### config.mk
export PLATFORM = ihp-sg13g2
export DESIGN_NAME = popcount_stream_acc_flat
export DESIGN_NICKNAME = d
export VERILOG_FILES = /design/src/rtl/popcount_stream_acc_if.sv /design/src/rtl/popcount_stream_acc.sv /design/src/flat_wrapper.sv
export SDC_FILE = /design/constraint.sdc
export NUM_CORES = 1
export LEC_CHECK = 0
export BUFFER_PORTS_ARGS = -buffer_cell sg13g2_buf_2
export CAP_MARGIN = 30
export CORE_MARGIN = 35
export CORE_UTILIZATION = 56
export CTS_BUF_LIST = sg13g2_buf_16
export CTS_CLUSTER_SIZE = 4
export DETAILED_ROUTE_END_ITERATION = 12
export GPL_TIMING_DRIVEN = 0
export MAX_ROUTING_LAYER = Metal4
export PLACE_DENSITY = 0.83
export SLEW_MARGIN = 20
export SYNTH_ARGS = -nofsm -noshare
export SYNTH_HDL_FRONTEND = slang
export SYNTH_SLANG_ARGS = --single-unit
### constraint.sdc
create_clock -name clk -period 1.5 [get_ports clk]
set_clock_uncertainty 0.15 [all_clocks]
set_input_delay 0.45 -clock clk [delete_from_list [all_inputs] [get_ports clk]]
set_output_delay 0.45 -clock clk [all_outputs]
set_load 0.02 [all_outputs]
### src/rtl/popcount_stream_acc_if.sv
// ---------------------------------------------------------------------------
// popcount_stream_acc_if
// Purpose : bundles the input word stream and the frame-total result stream
//           of popcount_stream_acc into one port.
// Handshake: a transfer happens on a rising clock edge where valid and ready
//           are both high. A source that raised valid keeps valid and its
//           data stable until that edge. The sink may drive ready
//           independently of valid.
// Signals :
//   in_data      WIDTH   input word (master -> slave)
//   in_valid     1       in_data/in_last valid (master -> slave)
//   in_last      1       word closes its frame (master -> slave)
//   in_ready     1       slave accepts a word this cycle (slave -> master)
//   out_count    ACC_W   frame total of set bits (slave -> master)
//   out_overflow 1       accumulator overflowed during the frame (slave -> master)
//   out_valid    1       out_count/out_overflow valid (slave -> master)
//   out_ready    1       master accepts the result (master -> slave)
//   dbg_state    2       FSM state register, observation only (slave -> master)
// Modports: master = stream source / result sink, slave = popcount_stream_acc.
// ---------------------------------------------------------------------------
interface popcount_stream_acc_if #(
    parameter int WIDTH = 8,
    parameter int ACC_W = 16
);
    logic [WIDTH-1:0] in_data;
    logic             in_valid;
    logic             in_last;
    logic             in_ready;
    logic [ACC_W-1:0] out_count;
    logic             out_overflow;
    logic             out_valid;
    logic             out_ready;
    logic [1:0]       dbg_state;

    modport master (
        output in_data, in_valid, in_last, out_ready,
        input  in_ready, out_count, out_overflow, out_valid, dbg_state
    );

    modport slave (
        input  in_data, in_valid, in_last, out_ready,
        output in_ready, out_count, out_overflow, out_valid, dbg_state
    );
endinterface

### src/rtl/popcount_stream_acc.sv
// ---------------------------------------------------------------------------
// popcount_stream_acc
// Purpose : multi-cycle population counter for streamed words. Each accepted
//           WIDTH-bit word is scanned LANES bits per clock (N = WIDTH/LANES
//           SCAN cycles). Set bits accumulate across a frame closed by
//           in_last; the frame total is then offered on the output stream.
// Parameters:
//   WIDTH  input word width (>= 1)
//   LANES  bits examined per SCAN cycle, must divide WIDTH (1..WIDTH)
//   ACC_W  accumulator / out_count width (>= 1)
// Ports   :
//   clk    rising-edge clock
//   reset  synchronous, active-high reset; discards any partial frame or
//          pending result
//   bus    popcount_stream_acc_if.slave (see the interface for signals)
// Configuration macro:
//   POPCNT_SATURATE_EN  defined   -> accumulator clamps at 2^ACC_W-1 on
//                                    overflow
//                       undefined -> accumulator wraps modulo 2^ACC_W
//   In both builds out_overflow is a sticky per-frame overflow flag.
// Timing  : handshake in cycle 0, SCAN cycles 1..N, then either IDLE
//           (in_ready=1) or DONE (out_valid=1) in cycle N+1.
// ---------------------------------------------------------------------------
module popcount_stream_acc #(
    parameter int WIDTH = 8,
    parameter int LANES = 2,
    parameter int ACC_W = 16
) (
    input logic                  clk,
    input logic                  reset,
    popcount_stream_acc_if.slave bus
);
    localparam int N      = WIDTH / LANES;
    localparam int BEAT_W = (N > 1) ? $clog2(N) : 1;
    localparam int ADD_W  = $clog2(LANES + 1);
    // Sum width: one carry bit above the accumulator, widened further only
    // when a single addend could exceed ACC_W+1 bits (tiny ACC_W).
    localparam int SUM_W  = (ACC_W + 1 > ADD_W + 1) ? ACC_W + 1 : ADD_W + 1;

    typedef enum logic [1:0] {
        S_IDLE = 2'd0,
        S_SCAN = 2'd1,
        S_DONE = 2'd2
    } state_t;

    state_t            state_q;
    logic [WIDTH-1:0]  shift_q;
    logic              last_q;
    logic [BEAT_W-1:0] beat_q;
    logic [ACC_W-1:0]  acc_q;
    logic              ovf_q;

    logic [ADD_W-1:0]  lane_cnt;
    logic [SUM_W-1:0]  sum;
    logic              carry;
    logic [ACC_W-1:0]  acc_d;
    logic              ovf_d;

    // Accumulator step for one SCAN cycle: popcount of the low LANES bits of
    // the shift register added to the running frame total.
    always_comb begin
        lane_cnt = '0;
        for (int i = 0; i < LANES; i++) begin
            lane_cnt = lane_cnt + ADD_W'(shift_q[i]);
        end
        sum   = SUM_W'(acc_q) + SUM_W'(lane_cnt);
        carry = |sum[SUM_W-1:ACC_W];
        ovf_d = ovf_q | carry;
`ifdef POPCNT_SATURATE_EN
        // Once clamped, every further non-zero addend carries again, so the
        // accumulator stays at the maximum for the rest of the frame.
        acc_d = carry ? {ACC_W{1'b1}} : sum[ACC_W-1:0];
`else
        acc_d = sum[ACC_W-1:0];
`endif
    end

    always_ff @(posedge clk) begin
        if (reset) begin
            state_q <= S_IDLE;
            shift_q <= '0;
            last_q  <= 1'b0;
            beat_q  <= '0;
            acc_q   <= '0;
            ovf_q   <= 1'b0;
        end else begin
            case (state_q)
                S_IDLE: begin
                    // in_ready is high in IDLE, so in_valid alone is the handshake.
                    if (bus.in_valid) begin
                        shift_q <= bus.in_data;
                        last_q  <= bus.in_last;
                        beat_q  <= BEAT_W'(N - 1);
                        state_q <= S_SCAN;
                    end
                end
                S_SCAN: begin
                    acc_q   <= acc_d;
                    ovf_q   <= ovf_d;
                    shift_q <= shift_q >> LANES;
                    beat_q  <= beat_q - 1'b1;
                    if (beat_q == '0) begin
                        state_q <= last_q ? S_DONE : S_IDLE;
                    end
                end
                S_DONE: begin
                    // Result stays on the outputs until it is taken; taking it
                    // starts a fresh frame.
                    if (bus.out_ready) begin
                        acc_q   <= '0;
                        ovf_q   <= 1'b0;
                        state_q <= S_IDLE;
                    end
                end
                default: state_q <= S_IDLE;
            endcase
        end
    end

    assign bus.in_ready     = (state_q == S_IDLE);
    assign bus.out_valid    = (state_q == S_DONE);
    assign bus.out_count    = acc_q;
    assign bus.out_overflow = ovf_q;
    assign bus.dbg_state    = state_q;

endmodule

### src/flat_wrapper.sv
// flat-port wrapper written by rule: the top's interface ports become plain ports
module popcount_stream_acc_flat 
#(
    parameter int WIDTH = 8,
    parameter int LANES = 2,
    parameter int ACC_W = 16
)
  (clk, reset, bus_in_data, bus_in_valid, bus_in_last, bus_out_ready, bus_in_ready, bus_out_count, bus_out_overflow, bus_out_valid, bus_dbg_state);
  popcount_stream_acc_if #(.WIDTH(WIDTH), .ACC_W(ACC_W)) bus_i ();
  input logic clk;
  input logic reset;
  input wire logic [$bits(bus_i.in_data)-1:0] bus_in_data;
  input wire logic [$bits(bus_i.in_valid)-1:0] bus_in_valid;
  input wire logic [$bits(bus_i.in_last)-1:0] bus_in_last;
  input wire logic [$bits(bus_i.out_ready)-1:0] bus_out_ready;
  output wire logic [$bits(bus_i.in_ready)-1:0] bus_in_ready;
  output wire logic [$bits(bus_i.out_count)-1:0] bus_out_count;
  output wire logic [$bits(bus_i.out_overflow)-1:0] bus_out_overflow;
  output wire logic [$bits(bus_i.out_valid)-1:0] bus_out_valid;
  output wire logic [$bits(bus_i.dbg_state)-1:0] bus_dbg_state;
  assign bus_i.in_data = bus_in_data;
  assign bus_i.in_valid = bus_in_valid;
  assign bus_i.in_last = bus_in_last;
  assign bus_i.out_ready = bus_out_ready;
  assign bus_in_ready = bus_i.in_ready;
  assign bus_out_count = bus_i.out_count;
  assign bus_out_overflow = bus_i.out_overflow;
  assign bus_out_valid = bus_i.out_valid;
  assign bus_dbg_state = bus_i.dbg_state;
  popcount_stream_acc #(.WIDTH(WIDTH), .LANES(LANES), .ACC_W(ACC_W)) u_core (.clk(clk), .reset(reset), .bus(bus_i));
endmodule
==> results by group, run 1 <==
Timing
  • Max-slew violations: 0
  • Fin Hold WS: 0.149 ns
  • Fin crit share: 0.962
  • Max-fanout violation count: 0
  • Slew HR: 0.854
  • F_max: 0.693 GHz
  • Final setup fails: 0
  • Worst Max-Slew Pin Slew: 0.367 ns
  • Final worst setup slack: 0.0575 ns
  • Final setup TNS: 0 ns
  • Fin crit period: 1.44 ns
  • Unrepaired setup endpoints after global routing: false
  • Endpoints failing hold: 0

Synth
  • Mapped cell area: 3290 um^2
  • #FFs+latches synth: 30
  • Mapped Cells: 213
  • Register area share after synthesis: 0.447
  • Synth Warn #: 1
  • Synth cell types: 32
  • Synthesized area per cell: 15.4 um^2

Clock network
  • Cts hold-fix bufs: 0
  • Num CTS Buffers: 9
  • Clock-pin slew on the worst setup and hold paths: 0.02 ns
  • Worst-Skew Late Latency: 0.16 ns
  • Root buf cell: buf_16
  • H-tree levels: 3
  • CTS tree: done
  • CTS Buffer Depth: 2
  • Clock Sinks: 30

Worst setup path
  • Worst r2r dst: u_core.bus.out_count[15]
  • Crit path capture type: output pin
  • Worst Path Required: 0.90 ns
  • Critical Path Start Type: flip-flop
  • Worst Path Max Fanout: 8
  • Worst R2R Setup Slack: 0.11 ns
  • RR Startpoint: u_core.bus.dbg_state[1]
  • Crit path kind: flip-flop to output pin
  • Worst r2r path cells: 7
  • CP endpoint: bus_in_ready
  • CP arrival: 0.84 ns
  • Crit. Startpoint: u_core.bus.dbg_state[0]

Placed design
  • Detailed Place HPWL: 5.46 mm
  • Setup WS pre-CTS: -0.131 ns
  • RePlAce Congestion: 0.608
  • Port bufs: 33

Floorplan
  • Chip width: 147 um
  • Chip Height: 147 um
  • Well-Tap Cells: 0
  • I/O Pins: 34
  • Row count: 19
  • Die Area: 21500 um^2
  • CORE AREA: 5480 um^2
  • Initial Util: 0.599

Job
  • Maximum Capacitance Violations: 0

GRT
  • First-pass GRT wire length: 11.1 mm
  • Pin count of the biggest net entering global routing: 9
  • Vias in the first global route: 1708
  • Initial antenna violation count: 0
  • GRT overflow: 0
  • GRT Overall Usage: 0.0625

Finish
  • Area Growth Syn to Fin: 31.4%
  • Post-layout util: 0.787
  • ANT cells: 0
  • Share of cells above drive strength 1: 0.211
  • Layout Nets: 312

Worst hold path
  • Hold WC Path Type: flip-flop to flip-flop

Power
  • PD cells: 576 nW/um^2
  • VDD IR max: 0.00666 V
  • Tot Pwr: 2.48 mW
  • Leak: 106 nW

Outcome
  • Outcome: finished, final reports clean

Detailed routing
  • 1st-iter DRT viols: 133
  • Post-route ant nets: 0
  • DR vias: 1692
  • WL final: 7.09 mm
  • Post-DR wirelength/cell: 23.7 um
  • Vias per cell: 5.66
  • Drt first pass iters: 4
  • # DRC: 0
-- synthesized netlist by cell type --
library cell	n	area share
nand2b_1	7	0.019
nor2_1	28	0.062
xor2_1	1	0.0044
or2_1	2	0.0055
nor4_1	4	0.013
nor2_2	1	0.0033
and4_2	1	0.0050
inv_1	13	0.022
and3_1	3	0.012
nand3_1	14	0.039
a21oi_1	15	0.041
buf_4	5	0.022
nand2_1	10	0.022
nor3_1	12	0.033
buf_1	3	0.0066
tiehi	1	0.0022
and4_1	2	0.0088
nor2b_2	1	0.0039
mux2_1	9	0.050
nor2b_1	2	0.0055
dfrbpq_1	30	0.45
buf_2	4	0.011
a21o_2	1	0.0044
a221oi_1	2	0.0088
nand4_1	11	0.036
a21o_1	2	0.0077
buf_8	3	0.022
and2_1	5	0.014
o21ai_1	12	0.033
nand3b_1	5	0.019
a22oi_1	3	0.0099
nor4_2	1	0.0066
-- logic make-up (layout without fill, tap and decap cells) --
logic type / Yosys count / count (layout) / synth area share
xor+xnor: 1 / 1 / 0.00442
buf+inv: 28 / 85 / 0.0828
flops: 30 / 30 / 0.447
other cells: 1 / 30 / 0.00221
compound gates: 35 / 35 / 0.105
simple gates: 109 / 109 / 0.308
mux: 9 / 9 / 0.0497
-- per-stage QoR --
step | area, um^2 | instances
after global routing | 4320 | 299
after floorplan | 3500 | 242
final | 4320 | 299
after CTS | 4290 | 297
after global placement | 3800 | 275
after detailed placement | 3880 | 286
-- layer usage --
layer | wire length, um | global-route usage
Metal3 | 2600 | 0.0611
Metal2 | 4260 | 0.127
Metal4 | 231 | 0
Metal5 | 0 | -
-- power by group --
part | internal (mW) | switching (mW)
clock | 0.872 | 0.285
combinational | 0.0816 | 0.103
sequential | 1.13 | 0.0173
total | 2.08 | 0.406
-- worst max-delay path, cell delays in order, from the launching register on --
cell and delay (ns):
dfrbpq_1 0.19, buf_2 0.09, buf_2 0.11, nor2_1 0.15, buf_2 0.15
-- flip-flops by register name, summed over array words and instances (netlist names) --
name,count
u_core.bus.out_count,16
u_core.last_q,1
u_core.beat_q,2
u_core.bus.out_overflow,1
u_core.bus.dbg_state,2
u_core.shift_q,8
-- how the worst min path moves through the flow --
stage                                 start                 endpoint  slack [ns]  depth (start not counted)
floorplan                 u_core.shift_q[7]        u_core.shift_q[7]        0.12                          2
global placement    u_core.bus.out_overflow  u_core.bus.out_overflow        0.13                          2
detailed placement            u_core.last_q            u_core.last_q        0.14                          2
CTS                 u_core.bus.out_overflow  u_core.bus.out_overflow        0.15                          2
global route        u_core.bus.out_overflow  u_core.bus.out_overflow        0.17                          2
finish              u_core.bus.out_overflow  u_core.bus.out_overflow        0.15                          2
-- what timing repair did --
action	CTS	global route
setup buffers	0	2
hold endpoints to repair	0	0
resized for setup	0	4
setup endpoints to repair	0	19
-- layout by cell type, fill, tap and decap left out --
cell type and n:
nor4_1 4, xor2_1 1, and2_1 5, inv_1 15, nor2_2 1, buf_4 5
nor2_1 28, nand3_1 14, o21ai_1 12, a21o_1 2, tiehi 30, nor2b_1 2
or2_1 2, nand4_1 11, and4_2 1, nor2b_2 1, a22oi_1 3, nand2b_1 7
nand2_1 10, a21oi_1 15, buf_2 41, and4_1 2, dfrbpq_1 30, nand3b_1 5
a21o_2 1, nor3_1 12, a221oi_1 2, buf_1 12, nor4_2 1, buf_16 9
buf_8 3, and3_1 3, mux2_1 9
-- area by class of cell --
cell class / count / area (um^2)
clock inverters: 2 / 10.9
plain buffers: 15 / 201
fillers: 228 / 1160
flip-flops and latches: 30 / 1470
repair buffers: 46 / 401
tie cells: 30 / 218
inverters: 13 / 70.8
clock buffers: 9 / 408
multi-input cells: 154 / 1540
Power figures use the tool's default switching activity.
==> inputs of run 2 (changes only) <==
--- a/config.mk
+++ b/config.mk
@@ -7,8 +7,10 @@
 export LEC_CHECK = 0
 export BUFFER_PORTS_ARGS = -buffer_cell sg13g2_buf_2
 export CAP_MARGIN = 30
+export CELL_PAD_IN_SITES_DETAIL_PLACEMENT = 1
+export CELL_PAD_IN_SITES_GLOBAL_PLACEMENT = 1
 export CORE_MARGIN = 35
-export CORE_UTILIZATION = 56
+export CORE_UTILIZATION = 44
 export CTS_BUF_LIST = sg13g2_buf_16
 export CTS_CLUSTER_SIZE = 4
 export DETAILED_ROUTE_END_ITERATION = 12
==> run 2 against run 1 <==
Count of clock-buffer cells in the layout did not move. Sequential power barely moved. Sequential share of layout area is 0.21 points lower. Clock power about the same. Non-clock buffer count rose by 1. First-iteration DRC count down 2.3%. Total power rose by 0.76%. Register-to-register slack lost 0.03 ns. Die area grew 14%. Critical path type is now primary input to flip-flop. Critical endpoint is now u_core.bus.out_count[15]. Largest power group unchanged. Highest routed layer unchanged.
==> results by group, run 2 (synthesis results as in run 1) <==
Outcome
  • Outcome: finished, final reports clean (unchanged)

Worst setup path
  • Worst R2R Setup Slack: 0.08 ns (was 0.11 ns)
  • CP arrival: 1.32 ns (was 0.84 ns)
  • Critical Path Start Type: primary input (was flip-flop)
  • Worst Path Max Fanout: 8 (unchanged)
  • Worst Path Required: 1.38 ns (was 0.90 ns)
  • RR Startpoint: u_core.bus.dbg_state[1] (unchanged)
  • Worst r2r path cells: 8 (was 7)
  • Largest stage delay on the critical path: 0.20 ns (was 0.19 ns)
  • Crit path kind: primary input to flip-flop (was flip-flop to output pin)
  • WP buf/inv: 3 (unchanged)
  • Cell family with the largest share of critical-path delay: simple AND/OR/NAND/NOR gates (was buffers and inverters)
  • Critical path cell sequence: buf_2, nand3b_1, and3_1, buf_4, buf_1, nor4_2, o21ai_1 (was buf_2, buf_2, nor2_1, buf_2)
  • Worst r2r dst: u_core.bus.out_count[15] (unchanged)
  • Crit path capture type: flip-flop (was output pin)
  • Critical path's slowest cell: nor4_2 (was dfrbpq_1)

Power
  • Tot Pwr: 2.50 mW (was 2.48 mW)
  • Sequential fraction of design power: 0.456 (was 0.460)
  • VDD IR max: 0.00359 V (was 0.00666 V)
  • Int Power: 2.08 mW (about the same)
  • PD cells: 576 nW/um^2 (about the same)
  • Clock power frac: 0.468 (was 0.466)
  • Leak: 169 nW (was 106 nW)
  • Switching share of power: 0.168 (was 0.163)
  • Psw: 421 uW (was 406 uW)
  • Comb pwr share: 0.077 (was 0.074)

Detailed routing
  • Wl on Metal2: 4.52 mm (was 4.26 mm)
  • Vias per cell: 5.74 (was 5.66)
  • 1st-iter DRT viols: 130 (was 133)
  • Post-route ant nets: 0 (unchanged)
  • Drt first pass iters: 4 (unchanged)
  • DR vias: 1721 (was 1692)
  • # DRC: 0 (unchanged)
  • DR WL Metal4: 176 um (was 231 um)
  • Metal3 Routed Length: 3.04 mm (was 2.60 mm)
  • WL final: 7.74 mm (was 7.09 mm)
  • Post-DR wirelength/cell: 25.8 um (was 23.7 um)

Job
  • Maximum Capacitance Violations: 0 (unchanged)

Placed design
  • Port bufs: 33 (unchanged)
  • RePlAce Congestion: 0.611 (was 0.608)
  • Detailed Place HPWL: 5.95 mm (was 5.46 mm)

Timing
  • F_max: 0.696 GHz (was 0.693 GHz)
  • Max-fanout violation count: 0 (unchanged)
  • Worst Max-Slew Pin Slew: 0.373 ns (was 0.367 ns)
  • Final setup fails: 0 (unchanged)
  • Endpoints failing hold: 0 (unchanged)
  • Fin Hold WS: 0.140 ns (was 0.149 ns)
  • Fin crit share: 0.959 (was 0.962)
  • Fin crit period: 1.44 ns (about the same)
  • Max-slew violations: 0 (unchanged)
  • Slew HR: 0.851 (was 0.854)
  • Final setup TNS: 0 ns (unchanged)

Finish
  • Share of cells above drive strength 1: 0.223 (was 0.211)
  • Post-layout util: 0.608 (was 0.787)
  • Largest register FFs: 16 (unchanged)
  • Layout Nets: 313 (was 312)
  • # fillers: 506 (was 228)
  • ANT cells: 0 (unchanged)
  • Area Growth Syn to Fin: 32.2% (was 31.4%)
  • Commonest non-fill, non-tap cell in the layout: buf_2 (unchanged)
  • Most frequent cells in the layout: buf_2 (42), dfrbpq_1 (30), tiehi (30) (was buf_2 (41), dfrbpq_1 (30), tiehi (30))

Floorplan
  • Initial Util: 0.460 (was 0.599)
  • Chip Height: 156 um (was 147 um)
  • Die Area: 24500 um^2 (was 21500 um^2)
  • Row count: 22 (was 19)
  • Chip width: 156 um (was 147 um)
  • Well-Tap Cells: 0 (unchanged)
  • I/O Pins: 34 (unchanged)
  • CORE AREA: 7150 um^2 (was 5480 um^2)

Clock network
  • Root buf cell: buf_16 (unchanged)
  • CTS tree: done (unchanged)
  • CTS Buffer Depth: 2 (unchanged)
  • Worst-Skew Late Latency: 0.16 ns (about the same)
  • Cts hold-fix bufs: 0 (unchanged)
  • Num CTS Buffers: 9 (unchanged)
  • Clock-pin slew on the worst setup and hold paths: 0.02 ns (about the same)
  • H-tree levels: 3 (unchanged)
  • Clock Sinks: 30 (unchanged)

Worst hold path
  • Hold WC Path Type: flip-flop to flip-flop (unchanged)
  • Worst Hold Path EP: u_core.shift_q[7] (was u_core.bus.out_overflow)
  • Hold depth: 2 (unchanged)
  • Min-delay src: u_core.shift_q[7] (was u_core.bus.out_overflow)

GRT
  • Initial antenna violation count: 0 (unchanged)
  • First-pass GRT wire length: 11.8 mm (was 11.1 mm)
  • GRT Overall Usage: 0.0593 (was 0.0625)
  • GRT overflow: 0 (unchanged)
  • Pin count of the biggest net entering global routing: 9 (unchanged)
  • Vias in the first global route: 1801 (was 1708)
==> run 2: stage by stage <==
stage          setup WS, ns  instances  instance area (um^2)
6_report             0.0622        300                  4340
5_1_grt            -0.00104        300                  4340
4_1_cts             0.00323        299                  4320
3_5_place_dp         -0.156        286                  3880
3_3_place_gp        0.00242        275                  3800
2_1_floorplan         0.209        242                  3500
==> run 2: per-layer routing <==
layer   vias to the layer above  part of all wire  GRT usage
Metal5                        -                 0          -
Metal4                        0             0.023          0
Metal3                       33              0.39     0.0613
Metal2                      775              0.58      0.116
Metal1                      913                 -          -
==> run 2: worst max path at each step <==
stage,start,depth (start not counted),to,slack [ns]
floorplan,bus_out_ready,4,u_core.bus.out_count[4],0.21
global placement,bus_out_ready,5,u_core.bus.out_count[5],0.002
detailed placement,bus_out_ready,7,u_core.bus.out_count[15],-0.16
CTS,u_core.bus.dbg_state[1],4,bus_out_valid,0.003
global route,u_core.bus.dbg_state[1],8,u_core.bus.out_count[15],-0.001
finish,bus_out_ready,7,u_core.bus.out_count[15],0.06
==> run 2: cell type report <==
| type | count | area, um^2 | share of cell area |
|---|---|---|---|
| plain buffers | 15 | 201 | 0.0464 |
| clock buffers | 9 | 408 | 0.0940 |
| clock inverters | 2 | 10.9 | 0.00251 |
| inverters | 13 | 70.8 | 0.0163 |
| multi-input cells | 154 | 1540 | 0.355 |
| flip-flops and latches | 30 | 1470 | 0.338 |
| tie cells | 30 | 218 | 0.0501 |
| repair buffers | 47 | 425 | 0.0977 |
==> run 2: repair_timing <==
action | CTS | global route
endpoints found under the setup margin | 6 | 15
endpoints found under the hold margin | 0 | 0
setup buffers | 2 | 1
pin swaps | 1 | 1
gates resized for setup | 3 | 6
==> run 2: power by group through the flow <==
stage,clock network (mW),logic (mW),registers (mW)
floorplan,0,0.122,1.15
global placement,0,0.171,1.15
detailed placement,0,0.182,1.15
CTS,1.19,0.186,1.14
global route,1.21,0.212,1.14
finish,1.17,0.192,1.14
==> run 2: tightest hold or removal path, stage by stage, from the launching register on <==
cell	delay (ns)
dfrbpq_1	0.17
nand2_1	0.03
a21oi_1	0.05
==> inputs of run 3 (changes only) <==
--- a/config.mk
+++ b/config.mk
@@ -5,15 +5,15 @@
 export SDC_FILE = /design/constraint.sdc
 export NUM_CORES = 1
 export LEC_CHECK = 0
-export BUFFER_PORTS_ARGS = -buffer_cell sg13g2_buf_2
 export CAP_MARGIN = 30
 export CELL_PAD_IN_SITES_DETAIL_PLACEMENT = 1
 export CELL_PAD_IN_SITES_GLOBAL_PLACEMENT = 1
 export CORE_MARGIN = 35
-export CORE_UTILIZATION = 44
+export CORE_UTILIZATION = 49
 export CTS_BUF_LIST = sg13g2_buf_16
 export CTS_CLUSTER_SIZE = 4
 export DETAILED_ROUTE_END_ITERATION = 12
+export DONT_BUFFER_PORTS = 1
 export GPL_TIMING_DRIVEN = 0
 export MAX_ROUTING_LAYER = Metal4
 export PLACE_DENSITY = 0.83
==> constraint.sdc (replaced) <==
create_clock -name clk -period 1.4 [get_ports clk]
set_clock_uncertainty 0.15 [all_clocks]
set_input_delay 0.42 -clock clk [delete_from_list [all_inputs] [get_ports clk]]
set_output_delay 0.42 -clock clk [all_outputs]
set_load 0.02 [all_outputs]
==> run 3 against run 2 <==
Worst setup slack got worse by 0.011 ns. Die area shrank 5.7%. Non-clock buffer count is 32 lower. Clock power increased by 8%. Largest cell class unchanged. Largest power group unchanged. Highest routed layer unchanged.
==> results by group, run 3 (synthesis results as in run 1) <==
Outcome
  • Outcome: finished, final reports clean (unchanged)

Clock network
  • CTS tree: done (unchanged)
  • CTS Buffer Depth: 2 (unchanged)
  • Clock Sinks: 30 (unchanged)
  • Worst-Skew Late Latency: 0.16 ns (about the same)
  • H-tree levels: 3 (unchanged)
  • Num CTS Buffers: 9 (unchanged)
  • Cts hold-fix bufs: 0 (unchanged)
  • Root buf cell: buf_16 (unchanged)
  • Clock-pin slew on the worst setup and hold paths: 0.02 ns (about the same)

Timing
  • Final setup fails: 0 (unchanged)
  • Slew HR: 0.911 (was 0.851)
  • Fin crit share: 0.964
  • Endpoints failing hold: 0 (unchanged)
  • F_max: 0.741 GHz
  • Fin crit period: 1.35 ns
  • Final setup TNS: 0 ns (unchanged)
  • Max-slew violations: 0 (unchanged)
  • Max-fanout violation count: 0 (unchanged)
  • Worst Max-Slew Pin Slew: 0.224 ns (was 0.373 ns)

Finish
  • Area Growth Syn to Fin: 25.7% (was 32.2%)
  • # fillers: 406 (was 506)
  • Most frequent cells in the layout: tiehi (30), dfrbpq_1 (27), nor2_1 (25) (was buf_2 (42), dfrbpq_1 (30), tiehi (30))
  • Layout Nets: 281 (was 313)
  • ANT cells: 0 (unchanged)
  • Post-route insts no fill: 268 (was 300)
  • Largest register FFs: 16 (unchanged)
  • Commonest non-fill, non-tap cell in the layout: tiehi (was buf_2)
  • Share of cells above drive strength 1: 0.168 (was 0.223)

GRT
  • GRT Overall Usage: 0.0644 (was 0.0593)
  • Pin count of the biggest net entering global routing: 10 (was 9)
  • Vias in the first global route: 1723 (was 1801)
  • First-pass GRT wire length: 12.4 mm (was 11.8 mm)
  • Initial antenna violation count: 0 (unchanged)
  • GRT overflow: 0 (unchanged)

Floorplan
  • Row count: 20 (was 22)
  • Die Area: 23100 um^2 (was 24500 um^2)
  • Chip width: 152 um (was 156 um)
  • Well-Tap Cells: 0 (unchanged)
  • Chip Height: 152 um (was 156 um)
  • Initial Util: 0.533 (was 0.460)
  • I/O Pins: 34 (unchanged)
  • CORE AREA: 6170 um^2 (was 7150 um^2)

Worst setup path
  • Largest stage delay on the critical path: 0.25 ns (was 0.20 ns)
  • Worst Path Max Fanout: 8 (unchanged)
  • Crit path capture type: flip-flop (unchanged)
  • Critical path cell sequence: nand2b_1, buf_4, and3_1, buf_4, buf_2, nor4_2, o21ai_1 (was buf_2, nand3b_1, and3_1, buf_4, buf_1, nor4_2, o21ai_1)
  • CP most frequent cell: buf_4
  • WP buf/inv: 3 (unchanged)
  • CP arrival: 1.23 ns (was 1.32 ns)
  • Critical path's slowest cell: dfrbpq_2 (was nor4_2)
  • Crit path kind: flip-flop to flip-flop (was primary input to flip-flop)
  • Critical Path Start Type: flip-flop (was primary input)
  • Worst Path Required: 1.28 ns (was 1.38 ns)
  • Cell family with the largest share of critical-path delay: simple AND/OR/NAND/NOR gates (unchanged)

Power
  • Psw: 457 uW (was 421 uW)
  • Comb pwr share: 0.073 (was 0.077)
  • Int Power: 2.23 mW (was 2.08 mW)
  • Leak: 126 nW (was 169 nW)
  • VDD IR max: 0.00486 V (was 0.00359 V)
  • Clock power frac: 0.468 (about the same)
  • Switching share of power: 0.170 (was 0.168)
  • PD cells: 651 nW/um^2 (was 576 nW/um^2)
  • Sequential fraction of design power: 0.458 (was 0.456)

Detailed routing
  • Post-route ant nets: 0 (unchanged)
  • WL final: 8.20 mm (was 7.74 mm)
  • 1st-iter DRT viols: 107 (was 130)
  • Vias per cell: 6.21 (was 5.74)
  • # DRC: 0 (unchanged)
  • Post-DR wirelength/cell: 30.6 um (was 25.8 um)
  • Drt first pass iters: 4 (unchanged)
  • DR vias: 1665 (was 1721)

Placed design
  • Detailed Place HPWL: 6.03 mm (was 5.95 mm)
  • RePlAce Congestion: 0.613 (was 0.611)
  • Inst Count DP: 252 (was 286)
  • Port bufs: 0 (was 33)

Job
  • Maximum Capacitance Violations: 0 (unchanged)

Worst hold path
  • Hold WC Path Type: flip-flop to flip-flop (unchanged)
run 3: worst reg2reg max path, delay by kind of cell, from the launching register on:
family | cells | stage delay [ns]
buf+inv | 3 | 0.31
simple gates | 3 | 0.41
compound gates | 1 | 0.11
flops | 1 | 0.25
run 3: cell type report:
cell class | instances | area (um^2) | area share
multi-input cells | 154 | 1570 | 0.381
flip-flops and latches | 30 | 1480 | 0.357
clock buffers | 9 | 408 | 0.0989
tie cells | 30 | 218 | 0.0527
plain buffers | 15 | 216 | 0.0523
repair buffers | 15 | 158 | 0.0382
inverters | 13 | 70.8 | 0.0171
clock inverters | 2 | 10.9 | 0.00264
run 3: final timing paths:
| kind | cells past startpoint | slack, ns | start | end |
|---|---|---|---|---|
| worst max-delay path | 7 | 0.05 | u_core.bus.dbg_state[1] | u_core.bus.out_count[15] |
| worst min-delay path | 2 | 0.17 | u_core.shift_q[4] | u_core.shift_q[4] |
| worst max register to register | 7 | 0.05 | u_core.bus.dbg_state[1] | u_core.bus.out_count[15] |
| worst min register to register | 2 | 0.17 | u_core.shift_q[4] | u_core.shift_q[4] |
run 3: power by group through the flow:
| stage | sequential [mW] | clock, mW | combinational [mW] |
|---|---|---|---|
| after floorplan | 1.23 | 0 | 0.131 |
| after global placement | 1.23 | 0 | 0.156 |
| after detailed placement | 1.24 | 0 | 0.169 |
| after CTS | 1.23 | 1.27 | 0.179 |
| after global routing | 1.24 | 1.31 | 0.214 |
| final | 1.23 | 1.26 | 0.197 |
run 3: through the flow:
stage	hold WS, ns	total power, mW	setup slack [ns]	utilization	instance area (um^2)
after floorplan	0.123	1.36	0.139	-	3500
final	0.167	2.69	0.0510	0.669	4130
after CTS	0.168	2.68	0.0216	0.656	4050
after global placement	0.136	1.39	0.0446	0.567	3500
after global routing	0.185	2.76	-0.0258	0.669	4130
after detailed placement	0.156	1.41	-0.200	0.579	3570
run 3: timing repair:
action,4_1_cts,5_1_grt
resized for setup,14,8
pin swaps,1,2
endpoints found under the setup margin,28,12
setup buffers,2,3
run 3: layer usage:
layer,share of wire,vias up,track usage,routed length (um)
Metal3,0.39,28,0.0669,3190
Metal5,0,-,-,0
Metal4,0.017,0,0,139
Metal2,0.59,786,0.126,4870
Metal1,-,851,-,-
